$ cat config.mk
export PLATFORM = asap7
export DESIGN_NAME = sc_et_stream_decoder
export DESIGN_NICKNAME = d
export VERILOG_FILES = /design/src/rtl/sc_et_stream_decoder.sv
export SDC_FILE = /design/constraint.sdc
export NUM_CORES = 1
export LEC_CHECK = 0
export ABC_CLOCK_PERIOD_IN_PS = 360
export BUFFER_PORTS_ARGS = -buffer_cell BUFx2_ASAP7_75t_R
export CAP_MARGIN = 20
export CORE_MARGIN = 1.5
export CORE_UTILIZATION = 45
export CORNER = TC
export DETAILED_ROUTE_END_ITERATION = 8
export GPL_ROUTABILITY_DRIVEN = 1
export PLACE_DENSITY = 0.66
export SKIP_LAST_GASP = 1
export SYNTH_ARGS = -nofsm -noshare
export SYNTH_HDL_FRONTEND = slang
export SYNTH_SLANG_ARGS = --single-unit
$ cat constraint.sdc
# times in ps, capacitances in fF
create_clock -name clk -period 360 [get_ports clk]
set_input_delay 36 -clock clk [delete_from_list [all_inputs] [get_ports clk]]
set_output_delay 36 -clock clk [all_outputs]
set_load 5 [all_outputs]
$ cat src/rtl/sc_et_stream_decoder.sv
// Early-terminating stochastic-to-binary decoder: counts ones in a unipolar stream of
// length 2**WIDTH and stops once the top PREC bits of the final count can no longer change.
module sc_et_stream_decoder #(
    parameter int unsigned WIDTH = 8,
    parameter int unsigned PREC  = 8
) (
    input  logic             clk,
    input  logic             rst_n,
    input  logic             start,
    input  logic             abort,
    input  logic             in_valid,
    input  logic             in_bit,
    output logic             in_ready,
    output logic             out_valid,
    input  logic             out_ready,
    output logic [WIDTH:0]   out_value,
    output logic [WIDTH:0]   out_cycles,
    output logic             out_early
);

    localparam int unsigned CW = WIDTH + 1;
    localparam int unsigned XW = WIDTH + 2;
    localparam int unsigned S  = WIDTH - PREC;

    localparam logic [CW-1:0] N_VAL    = CW'(64'(1) << WIDTH);
    localparam logic [CW-1:0] LOW_MASK = CW'((64'(1) << S) - 64'(1));

    typedef enum logic [1:0] {
        ST_IDLE = 2'd0,
        ST_RUN  = 2'd1,
        ST_DONE = 2'd2
    } state_e;

    state_e state_q, state_d;

    logic [CW-1:0] c_q, c_d;
    logic [CW-1:0] k_q, k_d;
    logic          in_ready_q, in_ready_d;
    logic          out_valid_q, out_valid_d;
    logic [CW-1:0] out_value_q, out_value_d;
    logic [CW-1:0] out_cycles_q, out_cycles_d;
    logic          out_early_q, out_early_d;

    logic          accept_c;
    logic          term_c;
    logic [CW-1:0] c_nx_c;
    logic [CW-1:0] k_nx_c;
    logic [CW-1:0] r_nx_c;
    logic [XW-1:0] c_ext_c;
    logic [XW-1:0] sum_ext_c;

    // Updated counts and the "top bits already fixed" test on the post-accept values.
    always_comb begin
        accept_c  = (state_q == ST_RUN) && in_valid && !abort;
        k_nx_c    = k_q + CW'(1);
        c_nx_c    = c_q + CW'(in_bit);
        r_nx_c    = N_VAL - k_nx_c;
        c_ext_c   = XW'(c_nx_c);
        sum_ext_c = c_ext_c + XW'(r_nx_c);
        term_c    = ((c_ext_c >> S) == (sum_ext_c >> S));
    end

    // State register.
    always_ff @(posedge clk or negedge rst_n) begin
        if (!rst_n) begin
            state_q <= ST_IDLE;
        end else begin
            state_q <= state_d;
        end
    end

    // Next-state logic; abort overrides everything.
    always_comb begin
        state_d = state_q;
        if (abort) begin
            state_d = ST_IDLE;
        end else begin
            case (state_q)
                ST_IDLE: if (start)              state_d = ST_RUN;
                ST_RUN:  if (accept_c && term_c) state_d = ST_DONE;
                ST_DONE: if (out_ready)          state_d = ST_IDLE;
                default:                         state_d = ST_IDLE;
            endcase
        end
    end

    // Counter and result updates plus registered handshake flags.
    always_comb begin
        c_d          = c_q;
        k_d          = k_q;
        out_value_d  = out_value_q;
        out_cycles_d = out_cycles_q;
        out_early_d  = out_early_q;
        in_ready_d   = (state_d == ST_RUN);
        out_valid_d  = (state_d == ST_DONE);
        if (abort) begin
            c_d = '0;
            k_d = '0;
        end else if ((state_q == ST_IDLE) && start) begin
            c_d          = '0;
            k_d          = '0;
            out_value_d  = '0;
            out_cycles_d = '0;
            out_early_d  = 1'b0;
        end else if (accept_c) begin
            c_d = c_nx_c;
            k_d = k_nx_c;
            if (term_c) begin
                out_value_d  = c_nx_c & ~LOW_MASK;
                out_cycles_d = k_nx_c;
                out_early_d  = (k_nx_c != N_VAL);
            end
        end
    end

    always_ff @(posedge clk or negedge rst_n) begin
        if (!rst_n) begin
            c_q          <= '0;
            k_q          <= '0;
            in_ready_q   <= 1'b0;
            out_valid_q  <= 1'b0;
            out_value_q  <= '0;
            out_cycles_q <= '0;
            out_early_q  <= 1'b0;
        end else begin
            c_q          <= c_d;
            k_q          <= k_d;
            in_ready_q   <= in_ready_d;
            out_valid_q  <= out_valid_d;
            out_value_q  <= out_value_d;
            out_cycles_q <= out_cycles_d;
            out_early_q  <= out_early_d;
        end
    end

    assign in_ready   = in_ready_q;
    assign out_valid  = out_valid_q;
    assign out_value  = out_value_q;
    assign out_cycles = out_cycles_q;
    assign out_early  = out_early_q;

endmodule
# After elaboration in Yosys (flattened, before gate mapping)
# Cells that the tools add are included.
[totals]
wordCells = 49
register_bits = 41
input_bits = 7
out_inout_bits = 21
[classes]
eq_ne = 6
n_mux = 20
reduce_logical = 10
n_bitwise = 1
add_sub_neg = 4
[op_table]
columns = ["op", "count"]
rows = [
  ["$mux 9", 12],
  ["$add 9x9->10", 1],
  ["$eq 9x10->1", 1],
  ["$add 9x1->9", 1],
  ["$add 9x1->9 const B", 1],
  ["$ne 9x9->1 const B", 1],
  ["$sub 9x9->9 const A", 1],
  ["$mux 2", 4],
  ["$pmux 2 s3", 1],
  ["$eq 2x1->1 const B", 2],
  ["$eq 2x2->1 const B", 2],
  ["$logic_and 1x1->1", 4],
  ["$reduce_bool 2->1", 2],
  ["$mux 1", 3],
  ["$reduce_and 3->1", 1],
  ["$reduce_bool 3->1", 1],
  ["$logic_not 2->1", 1],
  ["$logic_not 1->1", 1],
  ["$not 1->1", 1],
]

# Depth between registers and ports, before layout
# Gate-level depths: netlist of run 1.
[depth]
word_depth = 9
depth_mapped = 8
depth_no_buf = 5

# Worst setup path after synthesis of run 1
# OpenSTA, ideal clock, no wires.
[synth_timing]
path_kind = "reg2reg"
from = "register c_q[3]"
to = "register out_value_q[7] (netlist: out_value[7])"
t_required_ps = 333.1
arrival_ps = 246.6
setup_ps = 26.9
path_stages_with_launch = 8
n_path_buf = 2
setup_slack_ps = 86.4
cell_sequence = "DFFASRHQNx1 > BUFx2 > OR3x1 > OR4x1 > BUFx3 > OA21x2 > OR4x1 > OAI21x1"
[synth_between]
elab_chain_cells = 5
elab_cells_between_ends = 8
cone_classes = "add/sub: 2; eq/ne: 1; mux: 3; reduce/logical: 2"
[synth_rtl]
columns = ["item", "line_no", "rtl"]
rows = [
  ["start: declaration", "36", "logic [CW-1:0] c_q, c_d;"],
  ["start signal: assignment", "118", "c_q <= '0;"],
  ["start signal: assignment", "126", "c_q <= c_d;"],
  ["$add 9x1->9 *", "56", "c_nx_c = c_q + CW'(in_bit);"],
  ["$add 9x9->10", "59", "sum_ext_c = c_ext_c + XW'(r_nx_c);"],
  ["$eq 9x10->1", "60", "term_c = ((c_ext_c >> S) == (sum_ext_c >> S));"],
  ["$reduce_bool 2->1 (no line)", "n/a", ""],
  ["$reduce_and 3->1 (no line)", "n/a", ""],
  ["end signal: assignment", "130", "out_value_q <= out_value_d;"],
  ["end: declaration", "40", "logic [CW-1:0] out_value_q, out_value_d;"],
]
# Mark *: on every way between the ends. The rest lies on a longest branch, timed or not. The select of a mux whose other input is x is not followed.
# A chain may end at the register's enable or synchronous reset.

# Worst setup path in the final report of run 1
[layout_timing]
from = "register k_q[1]"
to = "register out_value_q[2] (netlist: out_value[2])"
[layout_between]
elab_chain_cells = 6
[layout_rtl]
columns = ["item", "line_no", "rtl"]
rows = [
  ["start: declaration", "37", "logic [CW-1:0] k_q, k_d;"],
  ["start signal: assignment", "127", "k_q <= k_d;"],
  ["$add 9x1->9", "55", "k_nx_c = k_q + CW'(1);"],
  ["$sub 9x9->9", "57", "r_nx_c = N_VAL - k_nx_c;"],
  ["$add 9x9->10", "59", ""],
  ["$eq 9x10->1", "60", ""],
  ["$reduce_bool 2->1 (no line)", "n/a", ""],
  ["$reduce_and 3->1 (no line)", "n/a", ""],
]
# No other way between the ends.

==> results_dict.tcl, run 1 <==
set metrics [dict create \
    status "finished, final reports clean" \
    arrival_ps 348 \
    cts_resized 0 \
    cp-start-kind "flip-flop" \
    synth-main-ff-cell "DFFASRHQNx1" \
    m3_usage_pct 9.68 \
    grt_max_degree 40 \
    place_inst 316 \
    grt-busiest-layer "M2" \
    r2r_end "out_value[2]" \
    grt_pass1_wl_um 811 \
    root_buffer "BUFx2" \
    crit_chain "OR4x1 > NOR3x1 > AO21x1 > AND4x1 > AO21x2" \
    ant_nets 0 \
    dp_hpwl_um 357 \
    finalSetupTns_ps 0 \
    worst_slew_pin_slew_ps 166 \
    fin_crit_ps 311 \
    crit_fanout 10 \
    syn2layout_area_growth_pct 18.1 \
    p_leak_uw 0.0250 \
    rsz0062_at_grt "false" \
    clkLatencyLatePin_ps 52 \
    wl_um 479 \
    cpPeakStageDelay_ps 82 \
    layoutNonFillerInstCount 324 \
    avgViaCountPerCell 5.81 \
    cts_htree_levels 2 \
    worst-path-buf-inv 0 \
    clkSlewWorstSetupHoldPaths_ps 34 \
    power_density_nw_per_um2 5540 \
    cp.required_ps 397 \
    fin_skew_ps 4.83 \
    setup_violations 0 \
    yosys_warnings 1 \
    diodes 0 \
    wl_m2_um 195 \
    fin_area_sq_um 34.9 \
    crit_type "reg2reg" \
    vias 1882 \
    grt_pass1_vias 1765 \
    wl_m4_um 32 \
    fmax_mhz 3220 \
    grt_remaining_overflow 0 \
    start_util_pct 46.9 \
    rows 29 \
    min-delay-path-class "in2reg" \
    route.m3.wl_um 232 \
    avgSynthCellArea_sq_um 0.146 \
    cts_sinks 39 \
    drt_first_iter_violations 50 \
    endpoint_kind "flip-flop" \
    grt_use_total_pct 4.99 \
    drtPass1Iterations 2 \
    vdd_drop_max_mv 1.66 \
    drive_above_1_share_pct 29.3 \
    clockBufferDepth 2 \
    syn_area_sq_um 29.5 \
    numCtsBuffers 5 \
    die_area_sq_um 123 \
    period_share_pct 86.3 \
    critPathCapture "out_value[2]" \
    cap_violations 0 \
    drcViolationCount 0 \
    slowest_stage "DFFASRHQNx1" \
    finalHoldViolCount 0 \
    core-area_sq_um 63.0 \
    gp_congestion 0.503 \
    fin_util_pct 55.4 \
    startpoint "k_q[1]" \
    final_nets 273 \
    cts_tree "done" \
    io_buffers 27 \
    r2r_cells 5 \
    r2r_slack_ps 49 \
    io_pins 28 \
    dieWidth_um 11.1 \
    wl_per_cell_um 1.48 \
    ys_ff_latch 39 \
    synth_cells 202 \
    yosysSeqAreaShare_pct 50.0 \
    use_m4_pct 1.70 \
    ys_types 28 \
    min_from "abort" \
    async_flop_share_pct 100 \
    postCtsSetupBuffers 0 \
    slew_viol_final 0 \
    r2r-start "k_q[1]" \
    die_height_um 11.1 \
    crit_family "simple AND/OR/NAND/NOR gates" \
    place_area_sq_um 34.1 \
    max_slew_margin_pct 48.0 \
    path_depth 5 \
    grt_use_m2_pct 11.2 \
]
-- where the power goes --
part	internal, uW	switching [uW]
Clock	35.1	40.0
Combinational	12.8	20.5
Sequential	78.7	6.26
Total	127	66.8
-- placed cells by master, fill, tap and decap left out --
cell         count
BUFx10           1
OR4x1            7
OR2x2            4
BUFx3            3
AOI21x1          1
NAND2x1          9
OAI21x1         15
AND2x2          16
AO32x1           3
OR3x1           13
INVx1           29
AO21x2           2
OAI22x1          1
OA211x2          1
TIEHIx1         39
OR4x2            1
AND4x1           4
NOR2x1           3
AO21x1          11
XOR2x2           4
NOR3x1           2
BUFx8            1
OR2x6            1
XNOR2x2          3
OA21x2           8
BUFx2           33
DFFASRHQNx1     39
AND3x1          11
NAND3x1          1
-- cells by family after synthesis --
logic type      Yosys count  share of synthesized area, %
flops                    39                          50.0
xor+xnor                  7                          3.80
buf+inv                  41                          7.90
simple gates             72                          23.0
compound gates           42                          15.1
other cells               1                         0.148
-- per-stage QoR --
step	total power, uW	hold slack, ps	setup slack (ps)
finish	193	5.34	49.4
CTS	195	4.09	48.6
global route	201	4.03	40.3
floorplan	113	14.8	86.4
global placement	121	57.2	58.8
detailed placement	121	57.2	53.6
-- registers in the layout (all words and copies together), names as in the netlist --
name / count
c_q: 9
k_q: 9
out_cycles: 9
out_value: 9
in_ready: 1
out_early: 1
out_valid: 1
-- Yosys cell counts (2+ instances only) --
cell type    number  share of area, %
INVx1            29               4.3
AO21x2            2              0.69
AO32x1            3               1.2
XNOR2x2           3               1.6
BUFx3             3              0.89
NOR3x1            2               1.1
OR2x2             4               1.2
AND2x2           16               4.7
DFFASRHQNx1      39                50
OR3x1            13               3.8
OR4x1             7               2.4
OAI21x1          15               5.9
NOR2x1            3              0.89
BUFx2             7               1.7
AND3x1           11               3.3
NAND2x1           9               2.7
OA21x2            8               2.8
XOR2x2            4               2.2
BUFx6f            2              0.99
AND4x1            4               1.4
AO21x1           11               3.3
-- metal layers --
| metal | vias up | part of all wire, % |
|---|---|---|
| M1 | 752 | - |
| M2 | 1030 | 41 |
| M3 | 81 | 48 |
| M4 | 19 | 6.7 |
| M5 | 0 | 3.8 |
| M6 | 0 | 0 |
| M7 | - | 0 |
-- what timing repair did --
action / in CTS / in global routing
hold buffers: 1 / 0
endpoints found under the hold margin: 1 / 0
endpoints found under the setup margin: 0 / 0
-- how the worst min path moves through the flow --
| stage | end | slack (ps) | cells after the start |
|---|---|---|---|
| 6_report | out_valid | 5 | 3 |
| 3_3_place_gp | out_value[5] | 57 | 1 |
| 4_1_cts | out_valid | 4 | 3 |
| 3_5_place_dp | out_value[5] | 57 | 1 |
| 2_1_floorplan | c_q[0] | 15 | 0 |
| 5_1_grt | out_valid | 4 | 3 |
-- final cells by class --
type	instances	area [sq um]
flip-flops and latches	39	14.8
fillers	365	28.1
clock buffers	7	0.744
well taps	58	1.69
multi-input cells	121	12.4
tie cells	39	1.71
inverters	29	1.27
repair buffers	31	2.30
-- worst register-to-register path: stages (launching register included) --
cell and delay (ps):
DFFASRHQNx1 82, OR4x1 69, NOR3x1 28, AO21x1 55
AND4x1 43, AO21x2 17
No activity file was read; power rests on OpenSTA's default activity.
==> run 2: changes to the inputs <==
- BUFFER_PORTS_ARGS: -buffer_cell BUFx2_ASAP7_75t_R -> -buffer_cell BUFx4_ASAP7_75t_R
==> run 2 against run 1 <==
  * Total power down 5.9%
  * Combinational power up 6%
  * First-iteration DRC count up 4.0%
  * Routed wire length down 0.21%
  * Cell count up 0.62%
  * Clock power down 17%
  * Global-route usage about the same
  * Maximum frequency down 0.33%
  * Sequential power about the same
  * Worst setup slack worse by 1.0 ps
  * Critical path depth unchanged
  * Flip-flop and latch count unchanged
==> results_dict.tcl, run 2 (same netlist as run 1, synthesis figures left out) <==
set metrics [dict create \
    finalHoldViolCount 0 \
    wl_m4_um 25 \
    syn2layout_area_growth_pct 20.5 \
    r2r_cells 5 \
    p_leak_uw 0.0270 \
    dp_hpwl_um 360 \
    gp_congestion 0.492 \
    crit_type "reg2reg" \
    grt_remaining_overflow 0 \
    arrival_ps 350 \
    rsz0062_at_grt "false" \
    path_depth 5 \
    place_area_sq_um 34.8 \
    setup_violations 0 \
    endpoint_kind "flip-flop" \
    cap_violations 0 \
    period_share_pct 86.6 \
    clockBufferDepth 2 \
    drt_first_iter_violations 52 \
    grt_pass1_wl_um 809 \
    vdd_drop_max_mv 1.87 \
    crit_fanout 10 \
    postCtsSetupBuffers 0 \
    slew_viol_final 0 \
    die_area_sq_um 123 \
    startpoint "k_q[1]" \
    wl_per_cell_um 1.47 \
    status "finished, final reports clean" \
    slowest_stage "DFFASRHQNx1" \
    clkSlewWorstSetupHoldPaths_ps 39 \
    worst-path-buf-inv 0 \
    die_height_um 11.1 \
    ant_nets 0 \
    cts_sinks 39 \
    cp-start-kind "flip-flop" \
    crit_chain "OR4x1 > NOR3x1 > AO21x1 > AND4x1 > AO21x2" \
    drcViolationCount 0 \
    r2r-start "k_q[1]" \
    cts_tree "done" \
    start_util_pct 46.9 \
    cp.required_ps 399 \
    crit_family "simple AND/OR/NAND/NOR gates" \
    cts_htree_levels 2 \
    root_buffer "BUFx2" \
    avgViaCountPerCell 5.78 \
    layout_common_cells "DFFASRHQNx1 (39), TIEHIx1 (39), INVx1 (29)" \
    drtPass1Iterations 4 \
    fmax_mhz 3210 \
    final_nets 274 \
    holdBufCountCts 2 \
    min_from "abort" \
    rows 29 \
    grt_use_total_pct 5.01 \
    fin_crit_ps 312 \
    clkLatencyLatePin_ps 55 \
    finalSetupTns_ps 0 \
    cpPeakStageDelay_ps 83 \
    fin_skew_ps 5.92 \
    vias 1884 \
    fin_area_sq_um 35.6 \
    io_pins 28 \
    dieWidth_um 11.1 \
    drive_above_1_share_pct 29.9 \
    io_buffers 27 \
    min-delay-path-class "in2reg" \
    wl_m2_um 204 \
    grt_pass1_vias 1776 \
    numCtsBuffers 5 \
    power_density_nw_per_um2 5120 \
    wl_um 478 \
    cts_resized 0 \
    core-area_sq_um 63.0 \
    hold_path_depth 3 \
    worst_slew_pin_slew_ps 92.8 \
    diodes 0 \
    route.m3.wl_um 232 \
    max_slew_margin_pct 71.0 \
    grt_max_degree 40 \
]
-- run 2: where the power goes --
| group | leakage [uW] | internal (uW) | switching (uW) |
|---|---|---|---|
| logic | 0.0209 | 14.5 | 20.7 |
| registers | 0.00556 | 78.6 | 6.18 |
| clock network | 0.000597 | 17.9 | 44.2 |
| total | 0.0270 | 111 | 71.1 |
-- run 2: path summary, 6_finish.rpt --
| path | to | slack, ps |
|---|---|---|
| setup / recovery | out_value[2] | 48 |
| hold / removal | out_valid | 4 |
| setup reg to reg | out_value[2] | 48 |
| hold reg to reg | out_value[7] | 54 |
| max in group asynchronous | k_q[1] | 323 |
| min in group asynchronous | out_value[0] | 6 |
-- run 2: per-layer routing --
layer	vias to the layer above	global-route usage (%)	share of wire, %
M1	755	-	-
M2	1042	11.7	43
M3	69	9.56	49
M4	18	1.53	5.2
M5	0	1.62	3.3
M6	0	0	0
M7	-	0	0
-- run 2: layout make-up --
cell class	count	area [sq um]
Inverter	29	1.27
Tie cell	39	1.71
Multi-Input combinational cell	121	12.4
Clock buffer	5	0.365
Tap cell	58	1.69
Sequential cell	39	14.8
Fill cell	346	27.4
Clock inverter	3	0.233
Timing Repair Buffer	32	3.16
-- run 2: through the flow --
stage | utilization [%] | hold WS [ps] | std cells | setup WS, ps | power (uW)
5_1_grt | 56.5 | 0.534 | 326 | 39.2 | 190
2_1_floorplan | - | 14.8 | 240 | 86.4 | 113
4_1_cts | 56.5 | 2.28 | 326 | 47.8 | 184
3_5_place_dp | 55.3 | 57.3 | 316 | 54.7 | 123
6_report | 56.5 | 3.77 | 326 | 48.4 | 182
3_3_place_gp | 55.3 | 57.0 | 316 | 58.1 | 122
-- run 2: worst min-delay path, cell delays in order --
cell	delay [ps]
BUFx4	21
OR4x1	16
NAND2x1	7
